This run uses the IHP SG13G2 PDK with a modified .lib file. The gates' delay, capacitance and power values were changed, so the results differ from those of the original IHP SG13G2. The other PDK files (.lef, .gds, wire RC) are unchanged.

**config.mk**
```make
export PLATFORM = ihp-sg13g2
export DESIGN_NAME = uart_tx_frame_flat
export DESIGN_NICKNAME = d
export VERILOG_FILES = /design/src/rtl/uart_tx_frame_pkg.sv /design/src/rtl/uart_tx_frame_if.sv /design/src/rtl/uart_tx_bit_timer.sv /design/src/rtl/uart_tx_frame.sv /design/src/flat_wrapper.sv
export SDC_FILE = /design/constraint.sdc
export NUM_CORES = 1
export LEC_CHECK = 0
export BUFFER_PORTS_ARGS = -buffer_cell sg13g2_buf_4
export CAP_MARGIN = 0
export CORE_MARGIN = 20
export CORE_UTILIZATION = 39
export CTS_BUF_LIST = sg13g2_buf_8 sg13g2_buf_16
export DETAILED_ROUTE_END_ITERATION = 6
export LIB_FILES = /design/modified/sg13g2_stdcell_typ_1p20V_25C.lib
export PLACE_DENSITY = 0.64
export SKIP_LAST_GASP = 1
export SYNTH_ARGS = -nofsm -noshare
export SYNTH_HDL_FRONTEND = slang
export SYNTH_SLANG_ARGS = --single-unit
```
**constraint.sdc**
```tcl
create_clock -name CLK -period 1.67 [get_ports CLK]
set_input_delay 0.334 -clock CLK [delete_from_list [all_inputs] [get_ports CLK]]
set_output_delay 0.334 -clock CLK [all_outputs]
set_load 0.01 [all_outputs]
```
**src/rtl/uart_tx_frame_pkg.sv**
```systemverilog
// Shared definitions for the UART transmit frame: FSM state encoding,
// line idle level, parity type codes and a bit-index width helper.
package uart_tx_frame_pkg;

  typedef enum logic [2:0] {
    ST_IDLE   = 3'd0,
    ST_START  = 3'd1,
    ST_DATA   = 3'd2,
    ST_PARITY = 3'd3,
    ST_STOP   = 3'd4
  } state_e;

  localparam logic LINE_IDLE = 1'b1;
  localparam logic PAR_EVEN  = 1'b0;
  localparam logic PAR_ODD   = 1'b1;

  // Width of an index that must hold 0..dw-1 (at least one bit).
  function automatic int idx_width(input int dw);
    return (dw > 1) ? $clog2(dw) : 1;
  endfunction

endpackage

```
**src/rtl/uart_tx_frame_if.sv**
```systemverilog
// Byte handshake, frame configuration and serial outputs of the UART
// transmitter. The master side supplies bytes; the slave side serialises.
interface uart_tx_frame_if #(
  parameter int DATA_WIDTH     = 8,
  parameter int PRESCALE_WIDTH = 5
);
  logic [PRESCALE_WIDTH-1:0] Prescale;
  logic [DATA_WIDTH-1:0]     P_DATA;
  logic                      Data_Valid;
  logic                      PAR_EN;
  logic                      PAR_TYP;
  logic                      TX_OUT;
  logic                      Busy;

  modport master (
    output Prescale, P_DATA, Data_Valid, PAR_EN, PAR_TYP,
    input  TX_OUT, Busy
  );

  modport slave (
    input  Prescale, P_DATA, Data_Valid, PAR_EN, PAR_TYP,
    output TX_OUT, Busy
  );
endinterface

```
**src/rtl/uart_tx_bit_timer.sv**
```systemverilog
// Bit timer: counts clock edges 1..Ps inside each bit and pulses o_bit_done
// on the last edge; also tracks the data bit index while i_adv is high.
module uart_tx_bit_timer
  import uart_tx_frame_pkg::*;
#(
  parameter  int DATA_WIDTH     = 8,
  parameter  int PRESCALE_WIDTH = 5,
  localparam int IDX_W          = idx_width(DATA_WIDTH)
) (
  input  logic                      CLK,
  input  logic                      Reset,
  input  logic                      i_en,
  input  logic                      i_adv,
  input  logic [PRESCALE_WIDTH-1:0] i_ps,
  output logic                      o_bit_done,
  output logic [IDX_W-1:0]          o_bit_idx
);

  logic [PRESCALE_WIDTH-1:0] r_edge;
  logic [IDX_W-1:0]          r_idx;
  logic                      w_done;

  assign w_done     = i_en && (r_edge == i_ps);
  assign o_bit_done = w_done;
  assign o_bit_idx  = r_idx;

  // Edge counter and bit index; both return to their start values when disabled.
  always_ff @(posedge CLK or negedge Reset) begin
    // NOTE: sequential state uses non-blocking assignments so every register
    // samples pre-edge values, independent of statement order.
    if (!Reset) begin
      r_edge <= PRESCALE_WIDTH'(1);
      r_idx  <= '0;
    end else if (!i_en) begin
      r_edge <= PRESCALE_WIDTH'(1);
      r_idx  <= '0;
    end else if (w_done) begin
      r_edge <= PRESCALE_WIDTH'(1);
      if (i_adv) begin
        r_idx <= (r_idx == IDX_W'(DATA_WIDTH - 1)) ? '0 : r_idx + 1'b1;
      end
    end else begin
      r_edge <= r_edge + 1'b1;
    end
  end

endmodule

```
**src/rtl/uart_tx_frame.sv**
```systemverilog
// UART transmitter: accepts one byte per Data_Valid while idle and sends
// start, data LSB-first, optional parity and stop, each held Ps cycles.
module uart_tx_frame
  import uart_tx_frame_pkg::*;
#(
  parameter int DATA_WIDTH     = 8,
  parameter int PRESCALE_WIDTH = 5
) (
  input logic             CLK,
  input logic             Reset,
  uart_tx_frame_if.slave  bus
);

  localparam int IDX_W = idx_width(DATA_WIDTH);

  state_e                    r_state;
  state_e                    w_next;
  logic [DATA_WIDTH-1:0]     r_data;
  logic                      r_par_en;
  logic                      r_par_typ;
  logic [PRESCALE_WIDTH-1:0] r_ps;
  logic                      r_tx;
  logic                      r_busy;

  logic                      w_accept;
  logic                      w_bit_done;
  logic [IDX_W-1:0]          w_idx;
  logic [IDX_W-1:0]          w_out_idx;
  logic                      w_par;
  logic                      w_tx_d;
  logic                      w_busy_d;

  assign w_accept = (r_state == ST_IDLE) && bus.Data_Valid;
  assign w_par    = (^r_data) ^ (r_par_typ == PAR_ODD);

  uart_tx_bit_timer #(
    .DATA_WIDTH     (DATA_WIDTH),
    .PRESCALE_WIDTH (PRESCALE_WIDTH)
  ) u_timer (
    .CLK        (CLK),
    .Reset      (Reset),
    .i_en       (r_state != ST_IDLE),
    .i_adv      (r_state == ST_DATA),
    .i_ps       (r_ps),
    .o_bit_done (w_bit_done),
    .o_bit_idx  (w_idx)
  );

  // State register.
  always_ff @(posedge CLK or negedge Reset) begin
    if (!Reset) r_state <= ST_IDLE;
    else        r_state <= w_next;
  end

  // Frame configuration latched at acceptance so mid-frame input changes are ignored.
  always_ff @(posedge CLK or negedge Reset) begin
    // NOTE: the data latch is reset too; it is a handful of flops, and a known
    // value keeps the parity generator free of X before the first frame.
    if (!Reset) begin
      r_data    <= '0;
      r_par_en  <= 1'b0;
      r_par_typ <= PAR_EVEN;
      r_ps      <= PRESCALE_WIDTH'(1);
    end else if (w_accept) begin
      r_data    <= bus.P_DATA;
      r_par_en  <= bus.PAR_EN;
      r_par_typ <= bus.PAR_TYP;
      r_ps      <= (bus.Prescale == '0) ? PRESCALE_WIDTH'(1) : bus.Prescale;
    end
  end

  // Next-state logic: advance one frame field per completed bit.
  always_comb begin
    // NOTE: default first so every path assigns w_next and no latch is inferred.
    w_next = r_state;
    unique case (r_state)
      ST_IDLE:   if (bus.Data_Valid) w_next = ST_START;
      ST_START:  if (w_bit_done) w_next = ST_DATA;
      ST_DATA:   if (w_bit_done && (w_idx == IDX_W'(DATA_WIDTH - 1)))
                   w_next = r_par_en ? ST_PARITY : ST_STOP;
      ST_PARITY: if (w_bit_done) w_next = ST_STOP;
      ST_STOP:   if (w_bit_done) w_next = ST_IDLE;
      default:   w_next = ST_IDLE;
    endcase
  end

  // Output logic: the line value for the state being entered, so it is
  // registered on the same edge as the state change.
  always_comb begin
    w_out_idx = '0;
    if (r_state == ST_DATA) w_out_idx = w_bit_done ? w_idx + 1'b1 : w_idx;
    w_tx_d   = LINE_IDLE;
    w_busy_d = 1'b1;
    unique case (w_next)
      ST_IDLE:   w_busy_d = 1'b0;
      ST_START:  w_tx_d   = 1'b0;
      ST_DATA:   w_tx_d   = r_data[w_out_idx];
      ST_PARITY: w_tx_d   = w_par;
      ST_STOP:   w_tx_d   = LINE_IDLE;
      default:   w_busy_d = 1'b0;
    endcase
  end

  // Output register: no combinational path from inputs to TX_OUT or Busy.
  always_ff @(posedge CLK or negedge Reset) begin
    if (!Reset) begin
      r_tx   <= LINE_IDLE;
      r_busy <= 1'b0;
    end else begin
      r_tx   <= w_tx_d;
      r_busy <= w_busy_d;
    end
  end

  assign bus.TX_OUT = r_tx;
  assign bus.Busy   = r_busy;

endmodule
```
**src/flat_wrapper.sv**
```systemverilog
// flat-port wrapper written by rule: the top's interface ports become plain ports
module uart_tx_frame_flat import uart_tx_frame_pkg::*;
#(
  parameter int DATA_WIDTH     = 8,
  parameter int PRESCALE_WIDTH = 5
)
  (CLK, Reset, bus_Prescale, bus_P_DATA, bus_Data_Valid, bus_PAR_EN, bus_PAR_TYP, bus_TX_OUT, bus_Busy);
  uart_tx_frame_if #(.DATA_WIDTH(DATA_WIDTH), .PRESCALE_WIDTH(PRESCALE_WIDTH)) bus_i ();
  input logic CLK;
  input logic Reset;
  input wire logic [$bits(bus_i.Prescale)-1:0] bus_Prescale;
  input wire logic [$bits(bus_i.P_DATA)-1:0] bus_P_DATA;
  input wire logic [$bits(bus_i.Data_Valid)-1:0] bus_Data_Valid;
  input wire logic [$bits(bus_i.PAR_EN)-1:0] bus_PAR_EN;
  input wire logic [$bits(bus_i.PAR_TYP)-1:0] bus_PAR_TYP;
  output wire logic [$bits(bus_i.TX_OUT)-1:0] bus_TX_OUT;
  output wire logic [$bits(bus_i.Busy)-1:0] bus_Busy;
  assign bus_i.Prescale = bus_Prescale;
  assign bus_i.P_DATA = bus_P_DATA;
  assign bus_i.Data_Valid = bus_Data_Valid;
  assign bus_i.PAR_EN = bus_PAR_EN;
  assign bus_i.PAR_TYP = bus_PAR_TYP;
  assign bus_TX_OUT = bus_i.TX_OUT;
  assign bus_Busy = bus_i.Busy;
  uart_tx_frame #(.DATA_WIDTH(DATA_WIDTH), .PRESCALE_WIDTH(PRESCALE_WIDTH)) u_core (.CLK(CLK), .Reset(Reset), .bus(bus_i));
endmodule
```
**ihp-sg13g2_excerpts/config.mk**
```make
# From ihp-sg13g2/config.mk (excerpt)
# The design's config.mk overrides what is set with ?=.
export DONT_USE_CELLS += \
sg13g2_lgcp_1 \
sg13g2_sighold \
sg13g2_slgcp_1 \
sg13g2_dfrbp_2
export IO_PLACER_V ?= Metal2
export IO_PLACER_H ?= Metal3
export CORE_MARGIN ?= 17.5
export PLACE_DENSITY ?= 0.65
export MIN_ROUTING_LAYER    ?= Metal2
export MAX_ROUTING_LAYER    ?= Metal5
```
**ihp-sg13g2_excerpts/tech.lef**
```lef
# From ihp-sg13g2/lef/sg13g2_tech.lef (excerpt)
LAYER Metal1
  TYPE ROUTING ;
  DIRECTION HORIZONTAL ;
  PITCH 0.42 ;
  WIDTH 0.16 ;
END Metal1
LAYER Metal2
  TYPE ROUTING ;
  DIRECTION VERTICAL ;
  PITCH 0.48 ;
  WIDTH 0.20 ;
END Metal2
LAYER Metal3
  TYPE ROUTING ;
  DIRECTION HORIZONTAL ;
  PITCH 0.42 ;
  WIDTH 0.20 ;
END Metal3
LAYER Metal4
  TYPE ROUTING ;
  DIRECTION VERTICAL ;
  PITCH 0.48 ;
  WIDTH 0.20 ;
END Metal4
LAYER Metal5
  TYPE ROUTING ;
  DIRECTION HORIZONTAL ;
  PITCH 0.42 ;
  WIDTH 0.20 ;
END Metal5
# From ihp-sg13g2/lef/sg13g2_stdcell.lef (excerpt)
SITE CoreSite
  CLASS CORE ;
  SIZE 0.48 BY 3.78 ;
END CoreSite
```
**ihp-sg13g2_excerpts/setRC.tcl**
```tcl
# From ihp-sg13g2/setRC.tcl (excerpt)
# Resistance in kohm and capacitance in pF, per um of wire. Final timing uses extracted values instead.
set_layer_rc -layer Metal2 -resistance 2.53519E-03 -capacitance 1.69121E-04
set_layer_rc -layer Metal3 -resistance 1.54329E-03 -capacitance 1.82832E-04
set_layer_rc -layer Metal4 -resistance 6.31424E-04 -capacitance 1.66454E-04
set_layer_rc -layer Metal5 -resistance 6.84051E-04 -capacitance 8.57431E-05
set_wire_rc -signal -resistance 2.07259E-03 -capacitance 1.73072E-04
set_wire_rc -clock -resistance 2.48603E-03 -capacitance 1.44812E-04
```
**ihp-sg13g2_excerpts/modified/cells.lib**
```liberty
/* Modified .lib (not the original IHP SG13G2 values) */
/* Excerpt of the modified library that the flow read. Cells: for some kinds of gate, the type with
   the most instances after synthesis (run 1). It also covers part of the worst setup path after
   layout (run 1). Some of that path's arcs have their delay table, with only the index points near
   the path's slews and loads. Of an arc's conditions, only those that set its delay on the path are
   kept. The other tables are samples, cut to their first index points. Other cells, attributes and
   tables are omitted. */
/* /design/modified/sg13g2_stdcell_typ_1p20V_25C.lib (modified) */
library (sg13g2_stdcell_typ_1p20V_25C) {
  delay_model : table_lookup;
  capacitive_load_unit (1,pf);
  leakage_power_unit : "1pW";
  time_unit : "1ns";
  voltage_unit : "1V";
  nom_voltage : 1.2;
  power_lut_template (POWER_7x7ds1) {
    variable_1 : input_transition_time;
    variable_2 : total_output_net_capacitance;
  }
  lu_table_template (TIMING_DELAY_7x7ds1) {
    variable_1 : input_net_transition;
    variable_2 : total_output_net_capacitance;
  }
  power_lut_template (passive_POWER_7x1ds1) {
    variable_1 : input_transition_time;
  }
  cell (sg13g2_a21o_1) {
    area : 12.7008;
    cell_leakage_power : 253.274;
    pin (X) {
      direction : "output";
      function : "((A1*A2)+B1)";
      max_capacitance : 0.3;
    }
    pin (A1) {
      direction : "input";
      capacitance : 0.00260888;
    }
    pin (A2) {
      direction : "input";
      capacitance : 0.00269505;
    }
    pin (B1) {
      direction : "input";
      capacitance : 0.00252636;
    }
  }
  cell (sg13g2_a21o_2) {
    area : 14.5152;
    pin (X) {
      direction : "output";
      function : "((A1*A2)+B1)";
      max_capacitance : 0.6;
      timing () {
        related_pin : "A1";
        timing_sense : positive_unate;
        timing_type : combinational;
        when : "!B1";
        cell_rise (TIMING_DELAY_7x7ds1) {
          index_1 ("0.0966, 0.174");
          index_2 ("0.001, 0.0468");
          values ( \
            "0.190977, 0.311032", \
            "0.232971, 0.355235" \
          );
        }
      }
    }
    pin (A1) {
      direction : "input";
      capacitance : 0.00278278;
    }
    pin (A2) {
      direction : "input";
      capacitance : 0.00277668;
    }
    pin (B1) {
      direction : "input";
      capacitance : 0.00263859;
    }
  }
  cell (sg13g2_and2_1) {
    area : 9.072;
    cell_leakage_power : 184.397;
    pin (X) {
      direction : "output";
      function : "(A*B)";
      max_capacitance : 0.3;
    }
    pin (A) {
      direction : "input";
      capacitance : 0.0021866;
    }
    pin (B) {
      direction : "input";
      capacitance : 0.00218106;
    }
  }
  cell (sg13g2_and3_1) {
    area : 12.7008;
    pin (X) {
      direction : "output";
      function : "(A*B*C)";
      max_capacitance : 0.3;
      timing () {
        related_pin : "A";
        timing_sense : positive_unate;
        timing_type : combinational;
        cell_rise (TIMING_DELAY_7x7ds1) {
          index_1 ("0.0186, 0.0966");
          index_2 ("0.001, 0.0234");
          values ( \
            "0.143841, 0.264813", \
            "0.19472, 0.316509" \
          );
        }
      }
      timing () {
        related_pin : "B";
        timing_sense : positive_unate;
        timing_type : combinational;
        cell_rise (TIMING_DELAY_7x7ds1) {
          index_1 ("0.174, 0.3294, 0.6408");
          index_2 ("0.001, 0.0234");
          values ( \
            "0.24409, 0.368654", \
            "0.298443, 0.427987", \
            "0.375787, 0.516622" \
          );
        }
      }
    }
    pin (A) {
      direction : "input";
      capacitance : 0.00218072;
    }
    pin (B) {
      direction : "input";
      capacitance : 0.00216239;
    }
    pin (C) {
      direction : "input";
      capacitance : 0.00216933;
    }
  }
  cell (sg13g2_buf_1) {
    area : 7.2576;
    cell_leakage_power : 148.928;
    pin (X) {
      direction : "output";
      function : "A";
      max_capacitance : 0.3;
      timing () {
        related_pin : "A";
        timing_sense : positive_unate;
        timing_type : combinational;
        cell_rise (TIMING_DELAY_7x7ds1) {
          index_1 ("0.0186, 0.0966, 0.174");
          index_2 ("0.001, 0.0234");
          values ( \
            "0.0785274, 0.182198", \
            "0.131099, 0.23578", \
            "0.163985, 0.269831" \
          );
        }
      }
    }
    pin (A) {
      direction : "input";
      capacitance : 0.00194652;
    }
  }
  cell (sg13g2_dfrbpq_1) {
    area : 48.9888;
    cell_leakage_power : 872.982;
    pin (Q) {
      direction : "output";
      function : "IQ";
      max_capacitance : 0.3;
      timing () {
        related_pin : "CLK";
        timing_sense : non_unate;
        timing_type : rising_edge;
        cell_rise (TIMING_DELAY_7x7ds1) {
          index_1 ("0.0186, 0.0966");
          index_2 ("0.001, 0.0234");
          values ( \
            "0.223526, 0.316825", \
            "0.277253, 0.371374" \
          );
        }
      }
    }
    pin (CLK) {
      direction : "input";
      capacitance : 0.00204956;
      internal_power () {
        rise_power (passive_POWER_7x1ds1) {
          index_1 ("0.0186, 0.0966");
          values ( \
            "0.0114887, 0.0110869" \
          );
        }
      }
    }
    pin (D) {
      direction : "input";
      capacitance : 0.00105052;
    }
    pin (RESET_B) {
      direction : "input";
      capacitance : 0.00376413;
    }
    ff (IQ,IQN) {
      clear : "RESET_B'";
      clocked_on : "CLK";
      next_state : "D";
    }
  }
  cell (sg13g2_inv_1) {
    area : 5.4432;
    cell_leakage_power : 71.1936;
    pin (Y) {
      direction : "output";
      function : "!(A)";
      max_capacitance : 0.3;
      timing () {
        related_pin : "A";
        timing_sense : negative_unate;
        timing_type : combinational;
        cell_rise (TIMING_DELAY_7x7ds1) {
          index_1 ("0.0186, 0.0966");
          index_2 ("0.001, 0.0234, 0.039");
          values ( \
            "0.0230325, 0.0950845, 0.143513", \
            "0.0446134, 0.142664, 0.193023" \
          );
        }
      }
    }
    pin (A) {
      direction : "input";
      capacitance : 0.00232263;
    }
  }
  cell (sg13g2_mux2_1) {
    area : 18.144;
    cell_leakage_power : 251.266;
    pin (X) {
      direction : "output";
      function : "(!S*A0)+(S*A1)";
      max_capacitance : 0.3;
      timing () {
        related_pin : "A0";
        timing_sense : positive_unate;
        timing_type : combinational;
        cell_rise (TIMING_DELAY_7x7ds1) {
          index_1 ("0.0186, 0.0966, 0.174");
          index_2 ("0.001, 0.0234");
          values ( \
            "0.0800954, 0.151691", \
            "0.1161, 0.188033", \
            "0.1406, 0.213439" \
          );
        }
      }
      internal_power () {
        related_pin : "S";
        rise_power (POWER_7x7ds1) {
          index_1 ("0.0186, 0.0966, 0.174");
          index_2 ("0.001, 0.0234, 0.039");
          values ( \
            "0.00953061, 0.00993024, 0.00995911", \
            "0.0094347, 0.00981407, 0.00987539", \
            "0.00940194, 0.00970697, 0.00977165" \
          );
        }
      }
    }
    pin (A0) {
      direction : "input";
      capacitance : 0.00214102;
    }
    pin (A1) {
      direction : "input";
      capacitance : 0.00222115;
    }
    pin (S) {
      direction : "input";
      capacitance : 0.00388874;
    }
  }
  cell (sg13g2_nand3_1) {
    area : 9.072;
    cell_leakage_power : 90.6722;
    pin (Y) {
      direction : "output";
      function : "!(A*B*C)";
      max_capacitance : 0.3;
      timing () {
        related_pin : "A";
        timing_sense : negative_unate;
        timing_type : combinational;
        cell_rise (TIMING_DELAY_7x7ds1) {
          index_1 ("0.0186, 0.0966");
          index_2 ("0.001, 0.0234, 0.039");
          values ( \
            "0.0225444, 0.0786607, 0.116711", \
            "0.0433789, 0.116484, 0.155757" \
          );
        }
      }
    }
    pin (A) {
      direction : "input";
      capacitance : 0.00233261;
    }
    pin (B) {
      direction : "input";
      capacitance : 0.00243769;
    }
    pin (C) {
      direction : "input";
      capacitance : 0.00241313;
    }
  }
  cell (sg13g2_nor2_1) {
    area : 7.2576;
    cell_leakage_power : 99.5082;
    pin (Y) {
      direction : "output";
      function : "!(A+B)";
      max_capacitance : 0.3;
      timing () {
        related_pin : "A";
        timing_sense : negative_unate;
        timing_type : combinational;
        cell_rise (TIMING_DELAY_7x7ds1) {
          index_1 ("0.0186, 0.0966, 0.174");
          index_2 ("0.001, 0.0234");
          values ( \
            "0.0574686, 0.236896", \
            "0.0898865, 0.279535", \
            "0.107501, 0.316739" \
          );
        }
      }
    }
    pin (A) {
      direction : "input";
      capacitance : 0.00297987;
    }
    pin (B) {
      direction : "input";
      capacitance : 0.00286068;
    }
  }
  cell (sg13g2_o21ai_1) {
    area : 9.072;
    cell_leakage_power : 255.813;
    pin (Y) {
      direction : "output";
      function : "!((A1+A2)*B1)";
      max_capacitance : 0.3;
      timing () {
        related_pin : "A1";
        timing_sense : negative_unate;
        timing_type : combinational;
        cell_rise (TIMING_DELAY_7x7ds1) {
          index_1 ("0.0186, 0.0966");
          index_2 ("0.001, 0.0234, 0.039");
          values ( \
            "0.0668415, 0.223627, 0.330984", \
            "0.0953483, 0.256032, 0.363672" \
          );
        }
      }
    }
    pin (A1) {
      direction : "input";
      capacitance : 0.00306811;
    }
    pin (A2) {
      direction : "input";
      capacitance : 0.00303995;
    }
    pin (B1) {
      direction : "input";
      capacitance : 0.00292076;
    }
  }
  cell (sg13g2_or3_1) {
    area : 12.7008;
    cell_leakage_power : 186.542;
    pin (X) {
      direction : "output";
      function : "(A+B+C)";
      max_capacitance : 0.3;
      timing () {
        related_pin : "A";
        timing_sense : positive_unate;
        timing_type : combinational;
        cell_rise (TIMING_DELAY_7x7ds1) {
          index_1 ("0.0186, 0.0966, 0.174");
          index_2 ("0.001, 0.0234, 0.039");
          values ( \
            "0.0774677, 0.158636, 0.211088", \
            "0.12653, 0.208172, 0.260576", \
            "0.159887, 0.242839, 0.295198" \
          );
        }
      }
    }
    pin (A) {
      direction : "input";
      capacitance : 0.00259423;
    }
    pin (B) {
      direction : "input";
      capacitance : 0.00252763;
    }
    pin (C) {
      direction : "input";
      capacitance : 0.00240308;
    }
  }
  cell (sg13g2_xnor2_1) {
    area : 14.5152;
    cell_leakage_power : 329.156;
    pin (Y) {
      direction : "output";
      function : "!(A^B)";
      max_capacitance : 0.3;
      timing () {
        related_pin : "A";
        timing_sense : non_unate;
        timing_type : combinational;
        cell_rise (TIMING_DELAY_7x7ds1) {
          index_1 ("0.0186, 0.0966");
          index_2 ("0.001, 0.0234, 0.039");
          values ( \
            "0.0571159, 0.195736, 0.290164", \
            "0.0860347, 0.229512, 0.324323" \
          );
        }
      }
      internal_power () {
        related_pin : "B";
        rise_power (POWER_7x7ds1) {
          index_1 ("0.0186, 0.0966, 0.174");
          index_2 ("0.001, 0.0234, 0.039");
          values ( \
            "0.00684101, 0.00681258, 0.00665737", \
            "0.00655102, 0.0066866, 0.00665366", \
            "0.00655582, 0.00669859, 0.0066513" \
          );
        }
      }
    }
    pin (A) {
      direction : "input";
      capacitance : 0.00483474;
    }
    pin (B) {
      direction : "input";
      capacitance : 0.00437595;
    }
  }
}
```
(results with the modified .lib)
Word-level counts from Yosys, hierarchy flattened
Cells that the tools add are included.
- register bits: 28
- output and inout bits: 2
- bits of input ports: 18
- bitwise gates (word level): 1
- mux-type cells: 20
- equality and inequality tests: 12
- reduce and logical (&&, ||, !) cells: 9
- add/subtract/negate cells: 2
- order comparisons: 1
- operators by type and width (kind ; count):
    3-bit two-way mux ; 12
    5-bit two-way mux ; 3
    3-bit case mux with 5 select lines ; 1
    3-bit by 2-bit == test with 1-bit output, second input constant ; 4
    3-bit == test, second input constant ; 3
    8-bit XOR reduction ; 1
    3-bit by 1-bit == test with 1-bit output, second input constant ; 2
    5-bit by 1-bit adder with 5-bit output, second input constant ; 1
    5-bit == test ; 1
    5-bit zero test ; 1
    3-bit by 4-bit less-than comparator with 1-bit output, second input constant ; 1
    2-bit by 1-bit inequality test with 1-bit output, second input constant ; 2
    4-bit OR reduction ; 1
    3-bit by 1-bit adder with 3-bit output, second input constant ; 1
    1-bit binary-select mux with 3-bit select ; 1
    1-bit logical AND ; 3
    3-bit zero test ; 1
    1-bit case mux with 3 select lines ; 1
    3-bit nonzero test ; 1
    1-bit two-way mux ; 2
    2-bit AND reduction ; 1
    1-bit XOR ; 1

Depth between registers and ports, before layout
Gate-level depths: netlist (run 1).
- word-level depth: 8
- gate-level depth with buffers: 8

Hierarchy
From an unflattened synthesis (run 1), not the netlist that was laid out.
- cell total of the unflattened synthesis: 167
- area, all modules: 2937.5 sq um
- by module, submodules not included (module ; area each (sq um) ; times used ; cells each ; seq. area each (sq um)):
    uart_tx_frame ; 2092.0 ; 1 ; 114 ; 979.8
    uart_tx_bit_timer ; 845.5 ; 1 ; 53 ; 391.9

Worst setup path before layout (run 1)
No wires, ideal clock.
- path type: register to register
- start: register u_core.u_timer.r_idx[1] (netlist: u_core.u_timer.o_bit_idx[1])
- end: register u_core.r_tx (netlist: u_core.bus.TX_OUT)
- cell stages (with the launch flop): 9
- slack: -0.145 ns
- data required time: 1.455 ns
- library setup time: 0.215 ns
- arrival: 1.600 ns
- period minus slack after synthesis: 1.815 ns
- cell sequence: dfrbpq_1 -> buf_8 -> and2_1 -> and3_1 -> a21o_2 -> and3_1 -> a21oi_1 -> a221oi_1 -> a221oi_1
- longest elaborated chain between the ends: 6
- elaborated cells on any way between the ends: 13
- ends and longest elaborated chain (item ; RTL line ; source):
    start: declaration ; uart_tx_bit_timer.sv:20 ; logic [IDX_W-1:0] r_idx;
    start signal: assignment ; uart_tx_bit_timer.sv:40 ; r_idx <= (r_idx == IDX_W'(DATA_WIDTH - 1)) ? '0 : r_idx + 1'b1;
    3-bit by 1-bit adder with 3-bit output or 3-bit == test (tied branches) ; uart_tx_frame.sv:91, uart_tx_frame.sv:79 ;
    3-bit two-way mux or 1-bit logical AND (tied branches) ; uart_tx_frame.sv:91, uart_tx_frame.sv:79 ;
    3-bit two-way mux, on equally long branches ; uart_tx_frame.sv:91, uart_tx_frame.sv:79 ;
    1-bit binary-select mux with 3-bit select or 3-bit case mux with 5 select lines (tied branches) ; uart_tx_frame.sv:97, uart_tx_frame.sv:76 ;
    1-bit two-way mux (implied by the code), or another cell as far along ; uart_tx_frame.sv:97 ; ST_DATA: w_tx_d = r_data[w_out_idx];
    1-bit case mux with 3 select lines * ; uart_tx_frame.sv:94 ; unique case (w_next)
    end signal: assignment ; uart_tx_frame.sv:110 ; r_tx <= w_tx_d;
    end: declaration ; uart_tx_frame.sv:22 ; logic r_tx;
Mark *: on every way between the ends. The rest lies on a longest branch, timed or not. The select of a mux whose other input is x is not followed.
A chain may end at the register's enable or synchronous reset.

Worst setup path after layout (run 1)
- start: register u_core.u_timer.r_edge[1]
- end: register u_core.r_tx (netlist: u_core.bus.TX_OUT)
- longest elaborated chain between the ends: 7
- elaborated cells on any way between the ends: 16
- ends and longest elaborated chain (item ; RTL line ; source):
    start: declaration ; uart_tx_bit_timer.sv:19 ; logic [PRESCALE_WIDTH-1:0] r_edge;
    start signal: assignment ; uart_tx_bit_timer.sv:43 ; r_edge <= r_edge + 1'b1;
    5-bit == test * ; uart_tx_bit_timer.sv:23 ; assign w_done = i_en && (r_edge == i_ps);
    1-bit logical AND * ; uart_tx_bit_timer.sv:23 ;
    3-bit two-way mux or 1-bit logical AND (tied branches) ; uart_tx_frame.sv:91, uart_tx_frame.sv:79 ;
    3-bit two-way mux, on equally long branches ; uart_tx_frame.sv:91, uart_tx_frame.sv:79 ;
    1-bit binary-select mux with 3-bit select or 3-bit case mux with 5 select lines (tied branches) ; uart_tx_frame.sv:97, uart_tx_frame.sv:76 ;
    1-bit two-way mux (implied by the code), or another cell as far along ; uart_tx_frame.sv:97 ;
    1-bit case mux with 3 select lines * ; uart_tx_frame.sv:94 ;
Marks and branches as above.

Cells and area after synthesis (run 1), for the excerpt's cell types
- instances and area (cell type ; count ; area of all instances (sq um)):
    dfrbpq_1 ; 28 ; 1371.7
    mux2_1 ; 17 ; 308.4
    xnor2_1 ; 10 ; 145.2
    nand3_1 ; 10 ; 90.7
    nor2_1 ; 9 ; 65.3
    a21o_1 ; 6 ; 76.2
    and2_1 ; 5 ; 45.4
    o21ai_1 ; 5 ; 45.4
    and3_1 ; 4 ; 50.8
    buf_1 ; 4 ; 29.0
    inv_1 ; 3 ; 16.3
    or3_1 ; 2 ; 25.4
    a21o_2 ; 1 ; 14.5
    types not in the excerpt (16) ; 45 ; 484.4
    all cells ; 149 ; 2768.7

Cell delays on the worst setup path of the routed design (run 1)
Extracted parasitics: loads include the wires, and delays are computed at the effective capacitance, not at the whole load.
- path type: register to register
- clock arrival at the launching flip-flop: 0.2284 ns
- arc by arc (cell type ; arc ; edges ; input wire delay (ns) ; slew at the input (ns) ; load capacitance (pF) ; cell delay (ns) ; output arrival (ns)):
    dfrbpq_1 ; CLK->Q ; rise->rise ; 0.0000 ; 0.0424 ; 0.0105 ; 0.2797 ; 0.5082
    xnor2_1 ; A->Y ; rise->rise ; 0.0002 ; 0.0746 ; 0.0170 ; 0.1792 ; 0.6875
    and3_1 ; B->X ; rise->rise ; 0.0002 ; 0.1755 ; 0.0138 ; 0.3156 ; 1.0034
    a21o_2 ; A1->X ; rise->rise ; 0.0002 ; 0.1180 ; 0.0106 ; 0.2279 ; 1.2314
    and3_1 ; A->X ; rise->rise ; 0.0001 ; 0.0674 ; 0.0040 ; 0.1919 ; 1.4235
    a21oi_1 ; B1->Y ; rise->fall ; 0.0000 ; 0.0587 ; 0.0039 ; 0.0643 ; 1.4878
    a221oi_1 ; A1->Y ; fall->rise ; 0.0000 ; 0.0904 ; 0.0051 ; 0.2615 ; 1.7493
    a221oi_1 ; A1->Y ; rise->fall ; 0.0001 ; 0.2019 ; 0.0018 ; 0.1890 ; 1.9384
- arrival: 1.9384 ns
- data required time: 1.6823 ns
- slack: -0.2561 ns

(results with the modified .lib)
==> results.md, run 1 <==
- Post-synth cell types: 29
- Antenna Nets Post-Route: 0
- Seq/Total Area, Yosys: 49.5%
- Worst R2R Path Depth: 7
- Drt pass-1 iters: 4
- Yosys reg bits: 28
- Pint: 2.22 mW
- # rows: 21
- GR Util Metal2: 11.9%
- PwrDens: 835 nW/um^2
- Cell taking the most area after synthesis: dfrbpq_1
- Post-DP Area: 3330 sq um
- Synth top area cells: dfrbpq_1 (50%), mux2_1 (11%), xnor2_1 (5.2%)
- Hold Crit Endpoint: u_core.r_data[3]
- Hold wc startpoint: bus_P_DATA[3]
- Hold buffers post-CTS: 0
- Final TNS setup: -468 ps
- Nets: 238
- Critical path's slowest cell: and3_1
- Crit path capture type: flop
- Reg-to-Reg Start: u_core.u_timer.r_edge[1]
- First-pass GRT wire length: 8010 um
- CP top delay family: compound AO/OA/AOI/OAI gates
- Number of global-route vias before repair: 1332
- Status: finished with violations
- Clock sink count: 28
- Max clock buf depth: 2
- 1st-iter DRT viols: 45
- Post-Place Worst Slack: -223 ps
- Mapped Area: 2770 sq um
- Clock transition at the registers of the reported paths: 40 ps
- PortBufs: 19
- Power share of the combinational group: 38.0%
- Crit Reg-Reg Endpoint: u_core.bus.TX_OUT
- Top Ports: 20
- Max-fanout violation count: 0
- Fin crit share: 115%
- Metal4 GRT Util: 0%
- Drc violations: 0
- Non-Filler Instances: 218
- Endpoint arrival time on the critical path: 1940 ps
- Num CTS Buffers: 5
- Synth Area per Inst: 18.6 sq um
- Fmax: 519 MHz
- Warnings, synthesis: 1
- GRT Util Overall: 4.60%
- Final number of max-transition violations: 0
- Post-DR wirelength/cell: 22.5 um
- Crit path buf inv count: 0
- Slew at the pin closest to its max-slew limit: 276 ps
- Clock period minus worst slack: 1930 ps
- Violated checks: setup timing
- Antenna violations before repair: 0
- Lkg Pwr: 275 nW
- Post-Synthesis Cells: 149
- Placed cells: 209
- Required time worst endpoint: 1680 ps
- Clk_skew: 0.603 ps
- Diodes inserted: 0
- Reg2reg setup slack: -260 ps
- Detailed-placement wirelength estimate: 3950 um
- Crit-path max FO: 3
- Ys flop type: dfrbpq_1
- DIE AREA: 15400 sq um
- CTS H-tree lvls: 2
- Die width: 124 um
- Most Crowded Layer GR: Metal2
- Core area: 6670 sq um
- Sw Ratio: 24.3%
- Die height: 124 um
- Crit Path Category: reg -> reg
- Root Driver: buf_8
- Clock Power Share: 12.5%
- Part of the power in registers: 49.5%
- Critical Path Start Type: flop
- Final setup fails: 4
- Final wirelength: 4920 um
- Critical path, cell by cell: xnor2_1 -> and3_1 -> a21o_2 -> and3_1 -> a21oi_1 -> a221oi_1 -> a221oi_1
- Initial Util: 41.5%
- Final instance area: 3520 sq um
- GRT overflow: 0
- Via count: 1276
- # Max-Cap Violations: 0
- Worst path max stage delay: 320 ps
- Layout area overhead: 27.1%
- Hold Path Depth: 2
- Well-tap cell count: 0
- Worst IR Drop VDD: 0.00629 V
- Final estimated routing congestion in global placement: 0.486
- CTS tree: built
- Metal3 usage: 7.13%
- Hold Path Class: in -> reg
- Share of layout cells above drive strength 1: 19.3%
- RSZ-0062 raised after global routing: true
- Worst skew pair latency: 230 ps
- Sw Pwr: 0.714 mW
- Post-route worst setup slack: -256 ps
- Mapped Nets: 167
- Final hold vios: 0
- DR vias/cell: 5.85
- Largest net degree at the start of global routing: 9
- Post-synth top area share: 49.5%
- Rel. slew slack: 89.0%
==> metrics by stage <==
| step | util [%] | total power [mW] | hold WS [ps] |
|---|---|---|---|
| 5_1_grt | 52.8 | 3.12 | 324 |
| 4_1_cts | 52.1 | 2.91 | 330 |
| 3_3_place_gp | 50.0 | 2.48 | 413 |
| 6_report | 52.8 | 2.94 | 343 |
| 3_5_place_dp | 50.0 | 2.52 | 420 |
| 2_1_floorplan | - | 2.12 | 385 |
==> sequential cells by signal, indices dropped and copies added (netlist names) <==
signal and cells:
u_core.bus.TX_OUT 1, u_core.r_ps 5, u_core.r_par_typ 1, u_core.u_timer.o_bit_idx 3, u_core.u_timer.r_edge 5, u_core.bus.Busy 1, u_core.r_par_en 1, u_core.r_data 8
u_core.r_state 3
==> cell usage in the layout, fill, tap and decap left out, drive strengths merged <==
| cell type | instances |
|---|---|
| buf | 74 |
| dfrbpq | 28 |
| mux2 | 17 |
| xnor2 | 10 |
| nand3 | 10 |
| nand2 | 10 |
| nor2 | 9 |
| xor2 | 8 |
| a21o | 7 |
| nor3 | 7 |
| o21ai | 5 |
| a21oi | 5 |
| and2 | 5 |
| and3 | 4 |
| nor2b | 4 |
| inv | 3 |
| or3 | 2 |
| nand2b | 2 |
| a221oi | 2 |
| or2 | 1 |
| a22oi | 1 |
| or4 | 1 |
| nand3b | 1 |
| nand4 | 1 |
| nor4 | 1 |
==> power by group through the flow <==
stage / logic [mW] / clock network [mW] / registers, mW
floorplan: 0.670 / 0 / 1.45
global placement: 1.02 / 0 / 1.46
detailed placement: 1.05 / 0 / 1.47
CTS: 1.07 / 0.381 / 1.46
global route: 1.23 / 0.402 / 1.48
finish: 1.12 / 0.369 / 1.45
==> per-layer routing <==
layer,vias up,share of wire (%),wire (um)
Metal1,680,-,-
Metal2,553,51,2510
Metal3,43,45,2210
Metal4,0,3.9,191
Metal5,-,0,0
==> worst max path at each step <==
stage	endpoint	startpoint	depth (start not counted)	slack, ps
after global placement	u_core.bus.TX_OUT	u_core.r_ps[0]	7	-170
after detailed placement	u_core.bus.TX_OUT	u_core.r_ps[0]	8	-220
after floorplan	u_core.bus.TX_OUT	u_core.u_timer.o_bit_idx[1]	8	-120
after CTS	u_core.bus.TX_OUT	u_core.u_timer.r_edge[4]	7	-210
after global routing	u_core.bus.TX_OUT	u_core.r_ps[0]	9	-360
final	u_core.bus.TX_OUT	u_core.u_timer.r_edge[1]	7	-260
==> synth_stat cells, types with 2 or more instances <==
cell      number
dfrbpq_1      28
mux2_1        17
nand3_1       10
xnor2_1       10
nand2_1        9
nor2_1         9
xor2_1         8
a21o_1         6
nor3_1         6
a21oi_1        5
and2_1         5
o21ai_1        5
and3_1         4
buf_1          4
nor2b_1        4
inv_1          3
a221oi_1       2
nand2b_1       2
or3_1          2
==> cell families (layout without fill, tap and decap cells) <==
group	Yosys count	after routing	share of synthesized area (%)
buffers and inverters	8	77	2.49
AO/OA/AOI/OAI	20	20	7.99
flip-flops	28	28	49.5
multiplexers	17	17	11.1
AND/OR/NAND/NOR	58	58	19.4
XOR/XNOR	18	18	9.44
==> repair_timing <==
item / in CTS / in global routing
gates resized for setup: 2 / 11
endpoints found under the setup margin: 4 / 23
setup buffers: 2 / 3
pin swaps: 5 / 6
==> cell type report <==
type                            instances  area [sq um]
Multi-Input combinational cell        113          1350
Timing Repair Buffer                   69           659
Fill cell                             385          3150
Sequential cell                        28          1370
Clock buffer                            5           118
Inverter                                3          16.3
==> worst reg2reg max path: cells and delay by family, from the launching register on <==
family	cells	stage delay, ps
AO/OA/AOI/OAI	4	740
XOR/XNOR	1	180
flip-flops	1	280
AND/OR/NAND/NOR	2	510
Note: power is estimated with default switching activity, not from simulation.
==> run 2: changes to the inputs <==
Settings changed: CORE_UTILIZATION 39 to 52, PLACE_DENSITY 0.64 to 0.81.
(results with the modified .lib)
==> run 2 against run 1 <==
The flow still finishes with violations (setup timing). Total power is 0.15% higher. Wire length up 6.7%. Critical path depth rose by 1. Hold slack got worse by 3.4 ps. Core utilization is 19 points higher. Critical path type unchanged. Critical endpoint unchanged. Largest cell class unchanged. Largest power group unchanged. Highest routed layer is now Metal5.
==> results.md, run 2 (synthesized netlist as in run 1, its figures left out) <==
- Clock period minus worst slack: 1940 ps
- Post-DR wirelength/cell: 23.4 um
- Fmax: 514 MHz
- Lkg Pwr: 151 nW
- Reg-to-Reg Start: u_core.r_ps[0]
- Die height: 113 um
- Total Power: 2.94 mW
- PwrDens: 827 nW/um^2
- Crit Path Category: reg -> reg
- # Max-Cap Violations: 0
- Final hold vios: 0
- Drc violations: 0
- Hold Path Depth: 2
- Part of the power in registers: 49.7%
- Power share of the combinational group: 37.7%
- Post-route worst setup slack: -274 ps
- Root Driver: buf_8
- Detailed-placement wirelength estimate: 4110 um
- Clock transition at the registers of the reported paths: 40 ps
- Well-tap cell count: 0
- DIE AREA: 12800 sq um
- Share of layout cells above drive strength 1: 18.3%
- Most frequent CP cell: a221oi_1
- Antenna violations before repair: 0
- Critical Path Start Type: flop
- Layout area overhead: 28.6%
- Hold wc startpoint: bus_P_DATA[3]
- Die width: 113 um
- 1st-iter DRT viols: 125
- Clk_skew: 1.72 ps
- Top Registers: u_core.r_data: 8 flops, u_core.r_ps: 5 flops, u_core.u_timer.r_edge: 5 flops
- Critical Path Source: u_core.r_ps[0]
- Register name with the most flops: u_core.r_data
- Clock sink count: 28
- CTS H-tree lvls: 2
- Reg2reg setup slack: -270 ps
- Final estimated routing congestion in global placement: 0.484
- DR vias/cell: 6.04
- Crit-path max FO: 5
- Status: finished with violations
- First-pass GRT wire length: 8560 um
- Pint: 2.21 mW
- Required time worst endpoint: 1680 ps
- Crit path capture type: flop
- Commonest non-fill, non-tap cell in the layout: buf_1
- Critical path, cell by cell: xor2_1 -> nor3_2 -> buf_2 -> nand2_2 -> xnor2_1 -> a21o_1 -> a221oi_1 -> a221oi_1
- Fin crit share: 116%
- Slew at the pin closest to its max-slew limit: 327 ps
- GRT overflow: 0
- Worst path max stage delay: 280 ps
- CTS tree: built
- Initial Util: 56.1%
- RSZ-0062 raised after global routing: true
- Crit Reg-Reg Endpoint: u_core.bus.TX_OUT
- Largest net degree at the start of global routing: 9
- Crit path buf inv count: 1
- Via count: 1354
- Clock Power Share: 12.5%
- Final setup fails: 6
- Commonest non-fill, non-tap cells in the layout: buf_1 (49), dfrbpq_1 (25), buf_4 (20), mux2_1 (17)
- Rel. slew slack: 87.0%
- Drt pass-1 iters: 4
- Max clock buf depth: 2
- Max reg flops: 8
- CP top delay family: compound AO/OA/AOI/OAI gates
- Violated checks: setup timing
- Num CTS Buffers: 5
- Endpoint arrival time on the critical path: 1950 ps
- Hold Path Class: in -> reg
- Sw Ratio: 24.7%
- Core area: 4930 sq um
- Top Ports: 20
- Sw Pwr: 0.728 mW
- Worst skew pair latency: 230 ps
- Nets: 244
- Final number of max-transition violations: 0
- Max-fanout violation count: 0
- GRT Util Overall: 6.21%
- Diodes inserted: 0
- Worst IR Drop VDD: 0.00804 V
- Worst R2R Path Depth: 8
- Critical path's slowest cell: dfrbpq_1
- Final wirelength: 5240 um
- # rows: 18
- Non-Filler Instances: 224
- Placed cells: 208
- PortBufs: 19
- Antenna Nets Post-Route: 0
- Number of global-route vias before repair: 1378
- Hold Crit Endpoint: u_core.r_data[3]
[run 2: worst max path at each step]
| stage | depth (start not counted) | end |
|---|---|---|
| 2_1_floorplan | 8 | u_core.bus.TX_OUT |
| 3_3_place_gp | 8 | u_core.bus.TX_OUT |
| 3_5_place_dp | 8 | u_core.bus.TX_OUT |
| 4_1_cts | 7 | u_core.bus.TX_OUT |
| 5_1_grt | 8 | u_core.bus.TX_OUT |
| 6_report | 8 | u_core.bus.TX_OUT |
[run 2: stage by stage]
stage / TNS [ps] / worst slack (ps) / util [%] / hold WS, ps / instance area (sq um)
final: -520 / -274 / 72.2 / 339 / 3560
after CTS: -289 / -190 / 71.3 / 328 / 3520
after global routing: -1120 / -377 / 72.2 / 317 / 3560
after detailed placement: -298 / -207 / 67.4 / 424 / 3320
after floorplan: -115 / -115 / - / 385 / 2770
after global placement: -144 / -144 / 67.4 / 416 / 3320
[run 2: power groups by stage]
stage	Sequential, mW	Combinational [mW]	Clock (mW)
6_report	1.46	1.11	0.368
5_1_grt	1.49	1.21	0.403
4_1_cts	1.47	1.06	0.377
3_5_place_dp	1.48	1.03	0
3_3_place_gp	1.46	0.995	0
2_1_floorplan	1.45	0.670	0
[run 2: per-layer routing]
metal	routed length (um)	share of wire (%)	track usage (%)
Metal2	2860	54	16.8
Metal3	2050	39	8.76
Metal4	330	6.3	0.383
Metal5	6	0.11	0
[run 2: final cells by class]
cell class | count | area (sq um)
Clock buffer | 5 | 118
Inverter | 3 | 16.3
Multi-Input combinational cell | 113 | 1350
Fill cell | 206 | 1370
Timing Repair Buffer | 75 | 700
Sequential cell | 28 | 1380
[run 2: what timing repair did]
action / in CTS / in global routing
gates cloned: 0 / 0
hold buffers: 0 / 0
endpoints found under the setup margin: 3 / 20
pin swaps: 11 / 5
setup buffers: 8 / 3
resized for setup: 4 / 8
==> run 3: changes to the inputs <==
Settings changed: CORE_MARGIN 20 to unset.
(results with the modified .lib)
==> run 3 against run 2 <==
The flow still finishes with violations (setup timing). Total power increased by 1.4%. Critical path depth unchanged. Largest power group unchanged. Highest routed layer is now Metal4. Wire length increased by 3.3%.
==> results.md, run 3 (synthesized netlist as in run 1, its figures left out) <==
- Status: finished with violations
- Violated checks: setup timing
- Diodes inserted: 0
- Worst IR Drop VDD: 0.00680 V
- Sw Pwr: 0.757 mW
- Metal4 routed WL: 368 um
- Endpoint arrival time on the critical path: 2020 ps
- Final wirelength: 5420 um
- Number of global-route vias before repair: 1310
- Max reg flops: 8
- Nets: 243
- Final setup fails: 5
- Antenna violations before repair: 0
- First-pass GRT wire length: 8340 um
- Clock Power Share: 12.4%
- # rows: 18
- Drc violations: 0
- Final number of max-transition violations: 0
- Slew at the pin closest to its max-slew limit: 292 ps
- Max-fanout violation count: 0
- Via count: 1373
- Placed cells: 207
- Clk_skew: 2.20 ps
- Top Registers: u_core.r_data: 8 flops, u_core.r_ps: 5 flops, u_core.u_timer.r_edge: 5 flops
- Crit-path max FO: 6
- Root Driver: buf_8
- Drt pass-1 iters: 4
- Part of the power in registers: 49.7%
- 1st-iter DRT viols: 92
- Metal2 wire length: 2940 um
- Metal3 WL: 2110 um
- Well-tap cell count: 0
- DR vias/cell: 6.16
- Post-DR wirelength/cell: 24.3 um
- # Max-Cap Violations: 0
- Sw Ratio: 25.4%
- Total Power: 2.98 mW
- Commonest non-fill, non-tap cell in the layout: buf_1
- Share of layout cells above drive strength 1: 21.1%
- PwrDens: 836 nW/um^2
- Register name with the most flops: u_core.r_data
- CTS H-tree lvls: 2
- Clock period minus worst slack: 2020 ps
- Worst R2R Path Depth: 8
- Largest net degree at the start of global routing: 9
- Top Ports: 20
- Rel. slew slack: 88.4%
- Hold buffers post-CTS: 0
- Non-Filler Instances: 223
- Critical Path Start Type: flop
- DIE AREA: 11700 sq um
- Required time worst endpoint: 1680 ps
- Antenna Nets Post-Route: 0
- Initial Util: 56.1%
- GRT overflow: 0
- Commonest non-fill, non-tap cells in the layout: buf_1 (48), dfrbpq_1 (23), buf_4 (20), mux2_1 (17)
- GRT Util Overall: 6.80%
- Final hold vios: 0
- Clock transition at the registers of the reported paths: 40 ps
- Die width: 108 um
- Crit Path Category: reg -> reg
- Die height: 108 um
- Core area: 4930 sq um
- PortBufs: 19
- Fmax: 496 MHz
- Max clock buf depth: 2
- Detailed-placement wirelength estimate: 4030 um
- Final estimated routing congestion in global placement: 0.474
- Fin crit share: 121%
- Post-Place Worst Slack: -261 ps
- Num CTS Buffers: 5
- Hold Path Depth: 2
- Lkg Pwr: 144 nW
- Power share of the combinational group: 38.0%
- Layout area overhead: 28.9%
- Worst skew pair latency: 230 ps
- Pint: 2.23 mW
- Hold Path Class: in -> reg
- Post-route worst setup slack: -345 ps
- Crit path capture type: flop
- RSZ-0062 raised after global routing: true
- Clock sink count: 28
- CTS tree: built
## run 3: layer usage
metal	part of all wire (%)	global-route usage [%]
Metal5	0	0
Metal4	6.8	0.889
Metal3	39	9.34
Metal2	54	18.2
## run 3: critical path, stage by stage, from the launching register on
cell      delay [ps]
dfrbpq_2         270
xor2_1           120
nor3_2           250
buf_1            220
a21oi_1          140
mux2_1           160
and3_1           130
or4_1            260
a221oi_1         230
## run 3: area by class of cell
cell class,count,area (sq um)
Multi-Input combinational cell,113,1360
Timing Repair Buffer,74,693
Inverter,3,16.3
Sequential cell,28,1380
Clock buffer,5,118
Fill cell,230,1360
## run 3: final timing paths
check,slack [ps],start,endpoint
hold / removal,340,bus_PAR_TYP,u_core.r_par_typ
min in group asynchronous,420,Reset,u_core.r_data[7]
setup / recovery,-350,u_core.r_ps[2],u_core.bus.TX_OUT
hold reg to reg,430,u_core.r_par_typ,u_core.r_par_typ
setup reg to reg,-350,u_core.r_ps[2],u_core.bus.TX_OUT
max in group asynchronous,810,Reset,u_core.r_state[1]
## run 3: power by group through the flow
stage                     clock network, mW  logic, mW  registers, mW
after detailed placement                  0       1.02           1.48
after floorplan                           0      0.670           1.45
after global routing                  0.395       1.25           1.50
after CTS                             0.378       1.05           1.47
final                                 0.369       1.13           1.48
after global placement                    0      0.973           1.46
## run 3: metrics by stage
stage	utilization [%]	hold WS (ps)	cell area, sq um	setup TNS (ps)
2_1_floorplan	-	385	2770	-115
3_3_place_gp	67.2	412	3310	-120
3_5_place_dp	67.2	416	3310	-357
4_1_cts	70.5	331	3480	-372
5_1_grt	72.4	329	3570	-1940
6_report	72.4	339	3570	-752
## run 3: what timing repair did
action / in CTS / in global routing
endpoints found under the setup margin: 3 / 25
pin swaps: 8 / 5
setup buffers: 3 / 8
gates resized for setup: 6 / 13
